**src/rtl/wb_write_scheduler.sv**
```systemverilog
// Writeback scheduler: buffers Branch/ALU and Memory lane results in small per-lane FIFOs and
// drives the two register-file write ports, resolving same-rd collisions by instruction age (PC).
module wb_write_scheduler #(
    parameter int WIDTH = 32,
    parameter int RS    = 5,
    parameter int DEPTH = 2,
    parameter int CNT_W = 16
) (
    input  logic             clk,
    input  logic             rst,
    input  logic             flush,
    input  logic             hold,
    input  logic             br_valid,
    output logic             br_ready,
    input  logic [RS-1:0]    br_rd,
    input  logic [WIDTH-1:0] br_data,
    input  logic [WIDTH-1:0] br_pc,
    input  logic             mem_valid,
    output logic             mem_ready,
    input  logic [RS-1:0]    mem_rd,
    input  logic [WIDTH-1:0] mem_data,
    input  logic [WIDTH-1:0] mem_pc,
    output logic             write_en_Branch,
    output logic [RS-1:0]    rd_Branch,
    output logic [WIDTH-1:0] wd_Branch,
    output logic [WIDTH-1:0] PC_out_Branch,
    output logic             write_en_Memory,
    output logic [RS-1:0]    rd_Memory,
    output logic [WIDTH-1:0] wd_Memory,
    output logic [WIDTH-1:0] PC_out_Memory,
    output logic [CNT_W-1:0] commit_cnt,
    output logic [CNT_W-1:0] squash_cnt
);
    // Handshake: a lane transfer happens on a posedge where x_valid && x_ready; x_ready depends
    // only on the lane FIFO occupancy, and a producer seeing !x_ready keeps its payload stable.

    localparam int AW = $clog2(DEPTH);
    localparam logic [AW:0] FULL_CNT = (AW+1)'(DEPTH);

    // Lane index 0 is Branch/ALU, lane index 1 is Memory.
    logic [RS-1:0]    q_rd   [2][DEPTH];
    logic [WIDTH-1:0] q_data [2][DEPTH];
    logic [WIDTH-1:0] q_pc   [2][DEPTH];
    logic [AW-1:0]    wr_ptr [2];
    logic [AW-1:0]    rd_ptr [2];
    logic [AW:0]      count  [2];

    logic             in_valid [2];
    logic [RS-1:0]    in_rd    [2];
    logic [WIDTH-1:0] in_data  [2];
    logic [WIDTH-1:0] in_pc    [2];
    logic             full     [2];
    logic             push     [2];
    logic             pop      [2];
    logic [RS-1:0]    h_rd     [2];
    logic [WIDTH-1:0] h_data   [2];
    logic [WIDTH-1:0] h_pc     [2];

    logic issue_b, issue_m, conflict;
    logic [CNT_W:0] commit_sum, squash_sum;

    assign in_valid[0] = br_valid;
    assign in_rd[0]    = br_rd;
    assign in_data[0]  = br_data;
    assign in_pc[0]    = br_pc;
    assign in_valid[1] = mem_valid;
    assign in_rd[1]    = mem_rd;
    assign in_data[1]  = mem_data;
    assign in_pc[1]    = mem_pc;

    assign br_ready  = !full[0];
    assign mem_ready = !full[1];

    always_comb begin
        for (int l = 0; l < 2; l++) begin
            full[l]   = (count[l] == FULL_CNT);
            // flush wins over a same-edge push and over any pop
            push[l]   = in_valid[l] && !full[l] && !flush;
            pop[l]    = (count[l] != '0) && !hold && !flush;
            h_rd[l]   = q_rd[l][rd_ptr[l]];
            h_data[l] = q_data[l][rd_ptr[l]];
            h_pc[l]   = q_pc[l][rd_ptr[l]];
        end
    end

    // rd==0 heads are popped without a write; same-rd heads keep only the younger (larger PC),
    // with ties going to the Memory lane.
    always_comb begin
        issue_b  = pop[0] && (h_rd[0] != '0);
        issue_m  = pop[1] && (h_rd[1] != '0);
        conflict = issue_b && issue_m && (h_rd[0] == h_rd[1]);
        if (conflict) begin
            if (h_pc[0] > h_pc[1]) issue_m = 1'b0;
            else                   issue_b = 1'b0;
        end
        commit_sum = {1'b0, commit_cnt} + (CNT_W+1)'(issue_b) + (CNT_W+1)'(issue_m);
        squash_sum = {1'b0, squash_cnt} + (CNT_W+1)'(conflict);
    end

    always_ff @(posedge clk) begin
        for (int l = 0; l < 2; l++) begin
            if (push[l]) begin
                q_rd[l][wr_ptr[l]]   <= in_rd[l];
                q_data[l][wr_ptr[l]] <= in_data[l];
                q_pc[l][wr_ptr[l]]   <= in_pc[l];
            end
        end
    end

    always_ff @(posedge clk or posedge rst) begin
        if (rst) begin
            for (int l = 0; l < 2; l++) begin
                wr_ptr[l] <= '0;
                rd_ptr[l] <= '0;
                count[l]  <= '0;
            end
        end else begin
            for (int l = 0; l < 2; l++) begin
                if (flush) begin
                    wr_ptr[l] <= '0;
                    rd_ptr[l] <= '0;
                    count[l]  <= '0;
                end else begin
                    if (push[l]) wr_ptr[l] <= wr_ptr[l] + 1'b1;
                    if (pop[l])  rd_ptr[l] <= rd_ptr[l] + 1'b1;
                    if (push[l] && !pop[l])      count[l] <= count[l] + 1'b1;
                    else if (!push[l] && pop[l]) count[l] <= count[l] - 1'b1;
                end
            end
        end
    end

    always_ff @(posedge clk or posedge rst) begin
        if (rst) begin
            write_en_Branch <= 1'b0;
            rd_Branch       <= '0;
            wd_Branch       <= '0;
            PC_out_Branch   <= '0;
            write_en_Memory <= 1'b0;
            rd_Memory       <= '0;
            wd_Memory       <= '0;
            PC_out_Memory   <= '0;
            commit_cnt      <= '0;
            squash_cnt      <= '0;
        end else begin
            write_en_Branch <= issue_b;
            write_en_Memory <= issue_m;
            if (issue_b) begin
                rd_Branch     <= h_rd[0];
                wd_Branch     <= h_data[0];
                PC_out_Branch <= h_pc[0];
            end
            if (issue_m) begin
                rd_Memory     <= h_rd[1];
                wd_Memory     <= h_data[1];
                PC_out_Memory <= h_pc[1];
            end
            // counters stick at all-ones once the carry bit is set
            commit_cnt <= commit_sum[CNT_W] ? '1 : commit_sum[CNT_W-1:0];
            squash_cnt <= squash_sum[CNT_W] ? '1 : squash_sum[CNT_W-1:0];
        end
    end

endmodule
```
**config.mk**
```make
export PLATFORM = ihp-sg13g2
export DESIGN_NAME = wb_write_scheduler
export DESIGN_NICKNAME = d
export VERILOG_FILES = /design/src/rtl/wb_write_scheduler.sv
export SDC_FILE = /design/constraint.sdc
export NUM_CORES = 1
export LEC_CHECK = 0
export BUFFER_PORTS_ARGS = -buffer_cell sg13g2_buf_2
export CAP_MARGIN = 40
export CORE_UTILIZATION = 49
export CTS_BUF_LIST = sg13g2_buf_8
export DETAILED_ROUTE_END_ITERATION = 12
export GPL_ROUTABILITY_DRIVEN = 0
export GPL_TIMING_DRIVEN = 0
export HOLD_SLACK_MARGIN = 0.08
export PLACE_DENSITY = 0.69
export RECOVER_POWER = 100
export SLEW_MARGIN = 20
export SYNTH_ARGS = -nofsm -noshare
export SYNTH_HDL_FRONTEND = slang
export SYNTH_SLANG_ARGS = --single-unit
```
**constraint.sdc**
```tcl
create_clock -name clk -period 6 [get_ports clk]
set_input_delay 0.6 -clock clk [delete_from_list [all_inputs] [get_ports clk]]
set_output_delay 0.6 -clock clk [all_outputs]
set_load 0.01 [all_outputs]
```
==> impl_metrics.py, run 1 <==
metrics = {
    "final_layout": {
        "area_delta_synth_final_pct": 17.45,
        "n_antenna_cell": 0,
        "fill_cells": 3781,
        "fin_area_um2": 44060,
        "drive_gt1_frac": 0.1150,
        "fin_nets": 2356,
    },
    "timing": {
        "slew_violations": 0,
        "tns_ns": 0,
        "fmax_ghz": 0.2388,
        "drv_fanout": 1,
        "grt_setup_unrepaired": "false",
        "hold_viol_final": 0,
        "setup_violations": 0,
        "slew_headroom": 0.8017,
        "final.setup_skew_ns": 0.01025,
        "worstMarginPinSlew_ns": 0.4973,
        "period_share": 0.6980,
        "finalCriticalPeriod_ns": 4.188,
    },
    "global_routing": {
        "globalRoute.totalOverflow": 0,
        "track_usage": 0.1019,
        "antenna_found_initial": 0,
        "grt_first_pass_wirelength_um": 112500,
        "grt_pass1_vias": 14265,
        "grt_start_max_net_pins": 17,
    },
    "pwr": {
        "switching_power_mw": 1.852,
        "internal-power_mw": 7.338,
        "vdd_drop_max_mv": 3.465,
        "leakage_nw": 2230,
        "cellPowerDensity_nw_per_um2": 208.6,
        "switching_share": 0.2015,
        "pwr-share-clk": 0.190,
        "p_comb_frac": 0.186,
        "power_frac_seq": 0.623,
    },
    "synth": {
        "synth.most_common_cell": "mux2_1",
        "yosysWarnings": 1,
        "synthTopCellsByArea": "dfrbpq_1 (60%), mux2_1 (27%), buf_16 (2.5%)",
        "ys_seq_area_frac": 0.5955,
        "synth_seq_cells": 456,
        "synth_cell_types": 36,
        "synth_commonest_cells": "mux2_1 (549), dfrbpq_1 (456), buf_1 (63)",
        "synth_ff_type": "dfrbpq_1",
        "netlist_area_um2": 37510,
        "netlist_instances": 1454,
        "synth_area_per_cell_um2": 25.80,
        "yosys.area.top_type": "dfrbpq_1",
        "yosys.area.top_type_share": 0.5955,
    },
    "drt": {
        "num_vias": 12819,
        "routed_wl_um": 75960,
        "wl_metal2_um": 39910,
        "routedWlPerCell_um": 34.26,
        "highest_layer": "Metal4",
        "wl_metal3_um": 34570,
        "route.antenna.remaining_nets": 0,
        "remaining_drc_errors": 0,
        "drt-pass1-iter-count": 4,
        "via_per_inst": 5.782,
        "metal4_length_um": 1482,
        "dr.first_iter.drc_count": 536,
    },
    "die": {
        "start_util": 0.4994,
        "coreArea_um2": 75120,
        "die_height_um": 311.7,
        "die_w_um": 311.7,
        "io_pins": 318,
        "rows": 72,
        "n_tap_cell": 0,
        "dieArea_um2": 97150,
    },
    "cts": {
        "cts_resized": 0,
        "clk_latency_ns": 0.34,
        "cts_hold_buf": 0,
        "clockRootBuffer": "buf_8",
        "postCtsSetupRepairBufs": 0,
        "cts.clk_slew.worst_paths_ns": 0.03,
        "cts-buffers-inserted": 74,
        "cts_max_level": 4,
        "cts_tree": "built",
        "clock_path_buffers": 3,
        "clock-sinks": 456,
    },
    "setup_path": {
        "path_class": "flop to flop",
        "rr_startpoint": "rd_ptr[1]$_DFFE_PP0P_",
        "timing.rr.end": "PC_out_Memory[19]$_DFFE_PP0P_",
        "r2r_setup_slack_ns": 1.81,
        "ff2ff_path_depth": 16,
        "crit_path_max_fanout": 8,
        "cp.required_ns": 6.22,
        "end_kind": "flop",
        "cp-start-kind": "flop",
        "cp_data_arrival_time_ns": 4.41,
    },
    "status": {
        "status": "finished with violations",
        "violations": "fanout limit",
    },
    "worst_hold_path": {
        "min_path_cells": 1,
        "worstHoldStart": "wd_Memory[21]$_DFFE_PP0P_",
        "min_to": "wd_Memory[21]$_DFFE_PP0P_",
        "hold_class": "flop to flop",
    },
    "placement": {
        "postPlaceCellArea_um2": 43030,
        "port_buffers": 313,
        "dp_hpwl_um": 60880,
    },
    "run": {
        "maxCapViolCount": 0,
    },
}
## per-stage QoR
| stage | util | hold slack, ns | cells | setup slack (ns) | total power [mW] |
|---|---|---|---|---|---|
| after floorplan | - | 0.2968 | 1729 | 2.135 | 6.860 |
| after global placement | 0.5638 | 0.3031 | 2042 | 0.3857 | 7.564 |
| after detailed placement | 0.5729 | 0.3085 | 2136 | 2.621 | 7.623 |
| after CTS | 0.5983 | 0.3186 | 2217 | 2.591 | 9.372 |
| after global routing | 0.5865 | 0.3197 | 2217 | 1.381 | 9.580 |
| final | 0.5865 | 0.3137 | 2217 | 1.812 | 9.192 |
## how the worst max path moves through the flow
stage	endpoint	slack (ns)	from
final	PC_out_Memory[19]$_DFFE_PP0P_	1.81	rd_ptr[1]$_DFFE_PP0P_
after global routing	PC_out_Memory[20]$_DFFE_PP0P_	1.38	rd_ptr[1]$_DFFE_PP0P_
after CTS	PC_out_Branch[29]$_DFFE_PP0P_	2.59	rd_ptr[1]$_DFFE_PP0P_
after floorplan	PC_out_Branch[0]$_DFFE_PP0P_	2.14	rst
after detailed placement	wd_Memory[1]$_DFFE_PP0P_	2.62	rd_ptr[1]$_DFFE_PP0P_
after global placement	wd_Branch[19]$_DFFE_PP0P_	0.39	rst
## critical path: stages, from the launching register on
cell	delay, ns
dfrbpq_1	0.17
buf_1	0.12
buf_1	0.18
buf_1	0.29
buf_1	0.23
buf_1	0.30
mux2_2	0.26
xnor2_1	0.08
nand4_1	0.18
nor4_1	0.45
nand4_1	0.41
a21oi_1	0.15
a21o_2	0.10
buf_1	0.39
buf_1	0.24
buf_1	0.28
mux2_1	0.22
## placed cells by master, fill, tap and decap left out
cell,count
nand2_1,39
nand3b_1,1
or3_1,1
tiehi,276
a21o_2,1
a221oi_1,6
and3_1,8
buf_2,148
a22oi_1,5
xnor2_1,39
nand4_1,18
dlygate4sd3_1,2
nand2_2,2
nor4_1,8
a21oi_1,29
inv_1,25
nand3_1,14
buf_8,87
and2_1,10
or4_1,2
buf_4,1
buf_16,8
and4_1,3
mux2_1,549
dlygate4sd2_1,1
o21ai_1,21
nor2b_1,20
nor3_1,11
buf_1,350
a21o_1,9
xor2_1,6
nor2_1,24
dfrbpq_1,456
nand2b_1,29
mux2_2,8
## power groups by stage
stage | clock network [mW] | logic (mW) | registers (mW)
2_1_floorplan | 0 | 1.09 | 5.77
6_report | 1.75 | 1.71 | 5.73
3_5_place_dp | 0 | 1.85 | 5.77
5_1_grt | 1.89 | 1.88 | 5.81
3_3_place_gp | 0 | 1.79 | 5.78
4_1_cts | 1.77 | 1.86 | 5.74
## cell families (layout without fill, tap and decap cells)
| group | count (synthesis) | in the layout | synth area share |
|---|---|---|---|
| AOI/OAI and AO/OA | 71 | 71 | 0.01944 |
| xor gates and xnor gates | 45 | 45 | 0.01741 |
| buffers and inverters | 134 | 622 | 0.05093 |
| DFF | 456 | 456 | 0.5955 |
| muxes | 557 | 557 | 0.2698 |
| other | 1 | 276 | 0.0001935 |
| and+or+nand+nor | 190 | 190 | 0.04672 |
## metal layers
layer / global-route usage / vias to the layer above
Metal5: 0 / -
Metal2: 0.2450 / 5920
Metal1: - / 6746
Metal3: 0.1672 / 153
Metal4: 0.003096 / 0
## flip-flops by register name, indices dropped and copies added, names as in the netlist
name,flops
q_data,128
q_pc,128
PC_out_Branch,32
PC_out_Memory,32
wd_Branch,32
wd_Memory,32
q_rd,20
commit_cnt,16
squash_cnt,16
rd_Branch,5
rd_Memory,5
count,4
rd_ptr,2
wr_ptr,2
write_en_Branch,1
write_en_Memory,1
## area by class of cell
class                           instances  area (um2)  share of cell area
Buffer                                109        1243             0.02821
Timing Repair Buffer                  407        3206             0.07277
Tie cell                              276        2003             0.04546
Clock buffer                           81        1911             0.04336
Sequential cell                       456       22340              0.5070
Multi-Input combinational cell        863       13220              0.3001
Inverter                               25       136.1            0.003089
Power figures use the tool's default switching activity.
==> run 2, diff against run 1 <==
==> constraint.sdc (replaced) <==
create_clock -name clk -period 4.1 [get_ports clk]
set_input_delay 0.41 -clock clk [delete_from_list [all_inputs] [get_ports clk]]
set_output_delay 0.41 -clock clk [all_outputs]
set_load 0.01 [all_outputs]
==> run 2 against run 1 <==
The flow still finishes with violations (fanout limit). Sequential power grew 46%. Clock power rose by 46%. Final cell count unchanged. Die area unchanged. Count of clock-buffer cells in the layout did not move. Largest power group unchanged. Wire length is essentially flat. Combinational power grew 49%. Register-to-register slack got worse by 1.2 ns. Non-clock buffer count did not move. Power grew 47%. Fmax is 21% higher. Largest cell class unchanged.
==> impl_metrics.py, run 2 (synthesized netlist as in run 1, its figures left out) <==
metrics = {
    "timing": {
        "slew_violations": 0,
        "worst_slack_ns": 0.6342,
        "slew_headroom": 0.8475,
        "hold_viol_final": 0,
        "final.setup_skew_ns": 0.01133,
        "finalCriticalPeriod_ns": 3.466,
        "fmax_ghz": 0.2885,
        "worstMarginPinSlew_ns": 0.3823,
        "drv_fanout": 1,
        "setup_violations": 0,
        "period_share": 0.8453,
        "grt_setup_unrepaired": "false",
    },
    "setup_path": {
        "cp_cell_sequence": "buf_1 -> buf_16 -> buf_1 -> buf_1 -> buf_1 -> mux2_1 -> xnor2_1 -> nand4_1 -> nor4_2 -> nand4_1 -> a21oi_1 -> a21oi_1 -> buf_16 -> buf_1 -> buf_1 -> mux2_1",
        "crit_path_max_fanout": 8,
        "path_class": "flop to flop",
        "critPathSlowestCell": "nand4_1",
        "end_kind": "flop",
        "path_common_cell": "buf_1",
        "cp.required_ns": 4.32,
        "cp_data_arrival_time_ns": 3.68,
        "cp-start-kind": "flop",
        "cp_slowest_stage_delay_ns": 0.37,
    },
    "die": {
        "die_height_um": 311.7,
        "coreArea_um2": 75120,
        "rows": 72,
        "io_pins": 318,
        "dieArea_um2": 97150,
        "die_w_um": 311.7,
        "n_tap_cell": 0,
        "start_util": 0.4994,
    },
    "drt": {
        "num_vias": 12802,
        "remaining_drc_errors": 0,
        "route.antenna.remaining_nets": 0,
        "drt-pass1-iter-count": 5,
        "highest_layer": "Metal4",
        "dr.first_iter.drc_count": 500,
        "metal4_length_um": 1393,
        "via_per_inst": 5.774,
        "routed_wl_um": 75970,
        "routedWlPerCell_um": 34.27,
        "wl_metal3_um": 34530,
        "wl_metal2_um": 40050,
    },
    "cts": {
        "cts_hold_buf": 0,
        "clock_path_buffers": 3,
        "cts_tree": "built",
        "cts-buffers-inserted": 74,
        "cts_max_level": 4,
        "postCtsSetupRepairBufs": 0,
        "clockRootBuffer": "buf_8",
        "cts_resized": 0,
        "clock-sinks": 456,
        "cts.clk_slew.worst_paths_ns": 0.03,
        "clk_latency_ns": 0.35,
    },
    "pwr": {
        "leakage_nw": 2222,
        "finalPower_mw": 13.48,
        "vdd_drop_max_mv": 4.999,
        "cellPowerDensity_nw_per_um2": 303.4,
    },
    "placement": {
        "postPlaceCellArea_um2": 43030,
        "dp_hpwl_um": 60880,
        "dp_slack_ns": 0.7207,
        "port_buffers": 313,
    },
    "global_routing": {
        "track_usage": 0.1019,
        "grt_first_pass_wirelength_um": 112500,
        "grt_start_max_net_pins": 17,
        "grt_pass1_vias": 14265,
        "globalRoute.totalOverflow": 0,
        "antenna_found_initial": 0,
    },
    "final_layout": {
        "fin_util": 0.5916,
        "drive_gt1_frac": 0.1195,
        "n_antenna_cell": 0,
        "area_delta_synth_final_pct": 18.46,
        "fin_area_um2": 44440,
        "mostFrequentLayoutCell": "mux2_1",
        "fin_nets": 2356,
        "layout_common_cells": "mux2_1 (549), dfrbpq_1 (456), buf_1 (343), tiehi (276), buf_2 (146)",
    },
    "status": {
        "status": "finished with violations",
        "violations": "fanout limit",
    },
    "run": {
        "maxCapViolCount": 0,
    },
    "worst_hold_path": {
        "hold_class": "input pin to flop",
    },
}
run 2: final timing paths:
kind                                           start                       endpoint  slack [ns]  cells past startpoint
max                            rd_ptr[1]$_DFFE_PP0P_  PC_out_Branch[13]$_DFFE_PP0P_        0.63                     16
min                                      br_data[12]        q_data[0][44]$_DFFE_PP_        0.26                      2
max reg2reg                    rd_ptr[1]$_DFFE_PP0P_  PC_out_Branch[13]$_DFFE_PP0P_        0.63                     16
min reg2reg                wd_Memory[21]$_DFFE_PP0P_      wd_Memory[21]$_DFFE_PP0P_        0.31                      1
max in group asynchronous                        rst  PC_out_Memory[15]$_DFFE_PP0P_        2.57                      7
min in group asynchronous                        rst  PC_out_Memory[31]$_DFFE_PP0P_        0.71                      4
run 2: final cells by class:
class / instances / area, um2
plain buffers: 109 / 1611
clock buffers: 81 / 1911
fillers: 3748 / 30680
multi-input cells: 863 / 13230
repair buffers: 407 / 3206
tie cells: 276 / 2003
inverters: 25 / 136.1
flip-flops and latches: 456 / 22340
run 2: stage by stage:
| stage | TNS (ns) | hold WS (ns) | std cells |
|---|---|---|---|
| after global routing | 0 | 0.2039 | 2217 |
| after detailed placement | 0 | 0.3085 | 2136 |
| after floorplan | 0 | 0.2968 | 1729 |
| after global placement | -217.42 | 0.3031 | 2042 |
| after CTS | 0 | 0.2198 | 2217 |
| final | 0 | 0.2639 | 2217 |
run 2: worst max-delay path: cells and delay by family (launching register included):
family / cells / cell delay, ns
xor+xnor: 1 / 0.10
buf+inv: 8 / 1.53
simple gates: 3 / 0.79
mux: 2 / 0.49
flops: 1 / 0.17
compound gates: 2 / 0.26
run 2: where the power goes:
part	switching (mW)	total, mW	internal, mW
Sequential	0.496	8.38	7.89
Combinational	1.11	2.54	1.42
Clock	1.11	2.56	1.45
Total	2.72	13.5	10.8
run 2: routing by layer:
layer   vias up  track usage
Metal5        -            0
Metal4        0     0.003096
Metal3      148       0.1672
Metal2     5906       0.2450
Metal1     6748            -
==> run 3, diff against run 2 <==
==> constraint.sdc (replaced) <==
create_clock -name clk -period 3.25 [get_ports clk]
set_input_delay 0.325 -clock clk [delete_from_list [all_inputs] [get_ports clk]]
set_output_delay 0.325 -clock clk [all_outputs]
set_load 0.01 [all_outputs]
==> run 3 against run 2 <==
The run still ends with fanout limit unresolved. Wire length decreased by 0.30%. Clock skew down 0.00055 ns. Die area unchanged. Clock power rose by 27%. Critical path depth is 1 higher. Final cell count increased by 0.14%. Combinational power rose by 25%. Hold slack worse by 0.088 ns. Final area about the same. Global-route usage decreased by 0.10 points. Largest cell class unchanged.
==> impl_metrics.py, run 3 (synthesized netlist as in run 1, its figures left out) <==
metrics = {
    "final_layout": {
        "stdcell_count": 2220,
        "area_delta_synth_final_pct": 18.44,
        "n_antenna_cell": 0,
        "mostFrequentLayoutCell": "mux2_1",
        "multi_input_area_um2": 13230,
        "drive_gt1_frac": 0.1234,
        "fill_cells": 3754,
        "regArea_um2": 22340,
        "fin_area_um2": 44430,
        "layout_common_cells": "mux2_1 (549), dfrbpq_1 (456), buf_1 (338), tiehi (276), buf_2 (154)",
        "fin_nets": 2359,
    },
    "placement": {
        "dp_hpwl_um": 61070,
        "postPlaceCellArea_um2": 43040,
        "port_buffers": 313,
        "dp_slack_ns": -0.1411,
        "dp_cells": 2137,
    },
    "cts": {
        "clockRootBuffer": "buf_8",
        "cts_tree": "built",
        "cts_max_level": 4,
        "cts.clk_slew.worst_paths_ns": 0.03,
        "clk_latency_ns": 0.35,
        "clock_path_buffers": 3,
        "clock-sinks": 456,
        "cts_hold_buf": 0,
        "cts-buffers-inserted": 74,
    },
    "timing": {
        "fmax_ghz": 0.3384,
        "final.setup_skew_ns": 0.01078,
        "slew_headroom": 0.8674,
        "drv_fanout": 1,
        "worst_slack_ns": 0.2947,
        "hold_viol_final": 0,
        "grt_setup_unrepaired": "false",
        "tns_ns": 0,
        "whs_ns": 0.1754,
        "slew_violations": 0,
        "worstMarginPinSlew_ns": 0.3325,
        "finalCriticalPeriod_ns": 2.955,
        "period_share": 0.9093,
        "setup_violations": 0,
    },
    "drt": {
        "route.antenna.remaining_nets": 0,
        "routed_wl_um": 75750,
        "routedWlPerCell_um": 34.12,
        "dr.first_iter.drc_count": 509,
        "metal4_length_um": 1265,
        "num_vias": 12710,
        "wl_metal3_um": 34240,
        "drt-pass1-iter-count": 4,
        "via_per_inst": 5.725,
        "remaining_drc_errors": 0,
        "wl_metal2_um": 40230,
    },
    "setup_path": {
        "crit_buf_inv": 9,
        "cp_data_arrival_time_ns": 3.18,
        "cp_slowest_stage_delay_ns": 0.28,
        "cpLargestDelayFamily": "buffers and inverters",
        "cp-start-kind": "flop",
        "cp.required_ns": 3.48,
        "ff2ff_path_depth": 17,
        "cp_cell_sequence": "buf_16 -> buf_16 -> buf_2 -> buf_8 -> buf_1 -> mux2_1 -> xnor2_1 -> nand3_1 -> nor4_1 -> nand4_1 -> buf_4 -> a21oi_1 -> a21o_2 -> buf_16 -> buf_1 -> buf_1 -> mux2_1",
        "path_class": "flop to flop",
        "crit_path_max_fanout": 8,
        "r2r_setup_slack_ns": 0.29,
        "critPathSlowestCell": "mux2_1",
        "timing.rr.end": "wd_Memory[22]$_DFFE_PP0P_",
        "end_kind": "flop",
        "rr_startpoint": "rd_ptr[1]$_DFFE_PP0P_",
    },
    "worst_hold_path": {
        "min_path_cells": 2,
        "hold_class": "input pin to flop",
        "min_to": "q_pc[0][49]$_DFFE_PP_",
        "worstHoldStart": "br_pc[17]",
    },
    "die": {
        "die_height_um": 311.7,
        "coreArea_um2": 75120,
        "n_tap_cell": 0,
        "dieArea_um2": 97150,
        "io_pins": 318,
        "start_util": 0.4994,
        "rows": 72,
        "die_w_um": 311.7,
    },
    "global_routing": {
        "track_usage": 0.1009,
        "antenna_found_initial": 0,
        "grt_first_pass_wirelength_um": 110900,
        "grt_start_max_net_pins": 17,
        "grt_pass1_vias": 13922,
        "globalRoute.totalOverflow": 0,
    },
    "status": {
        "status": "finished with violations",
        "violations": "fanout limit",
    },
    "pwr": {
        "cellPowerDensity_nw_per_um2": 383.1,
        "leakage_nw": 2220,
        "vdd_drop_max_mv": 7.638,
    },
    "run": {
        "maxCapViolCount": 0,
    },
}
## run 3: metal layers
| layer | vias up | part of all wire | GRT usage |
|---|---|---|---|
| Metal2 | 5817 | 0.53 | 0.2463 |
| Metal5 | - | 0.000040 | 0 |
| Metal4 | 2 | 0.017 | 0.001875 |
| Metal3 | 124 | 0.45 | 0.1636 |
| Metal1 | 6767 | - | - |
## run 3: worst max path at each step
stage | depth (start not counted) | to | slack, ns | from
global route | 17 | wd_Memory[20]$_DFFE_PP0P_ | 0.01 | rd_ptr[1]$_DFFE_PP0P_
CTS | 16 | PC_out_Branch[29]$_DFFE_PP0P_ | 0.03 | rd_ptr[1]$_DFFE_PP0P_
floorplan | 1 | PC_out_Branch[0]$_DFFE_PP0P_ | 1.16 | rst
detailed placement | 16 | rd_Memory[0]$_DFFE_PP0P_ | -0.14 | rd_ptr[1]$_DFFE_PP0P_
global placement | 2 | wd_Branch[14]$_DFFE_PP0P_ | 0.18 | rst
finish | 17 | wd_Memory[22]$_DFFE_PP0P_ | 0.29 | rd_ptr[1]$_DFFE_PP0P_
## run 3: area by class of cell
type	instances	share of cell area
plain buffers	109	0.03508
clock buffers	81	0.04300
flip-flops and latches	456	0.5028
multi-input cells	863	0.2979
inverters	25	0.003063
tie cells	276	0.04508
repair buffers	410	0.07314
## run 3: repair_timing
| item | in CTS | in global routing |
|---|---|---|
| setup buffers | 1 | 1 |
| pin swaps | 1 | 1 |
| endpoints found under the setup margin | 101 | 112 |
| gates resized for setup | 2 | 5 |
## run 3: stage by stage
step | utilization | total power, mW
after floorplan | - | 12.64
after global placement | 0.5638 | 13.95
after detailed placement | 0.5730 | 14.10
after CTS | 0.5986 | 17.33
final | 0.5915 | 17.02
after global routing | 0.5915 | 17.73
## run 3: power breakdown
part	total, mW	switching [mW]	internal [mW]
Sequential	10.6	0.646	9.95
Clock	3.25	1.41	1.83
Combinational	3.18	1.39	1.79
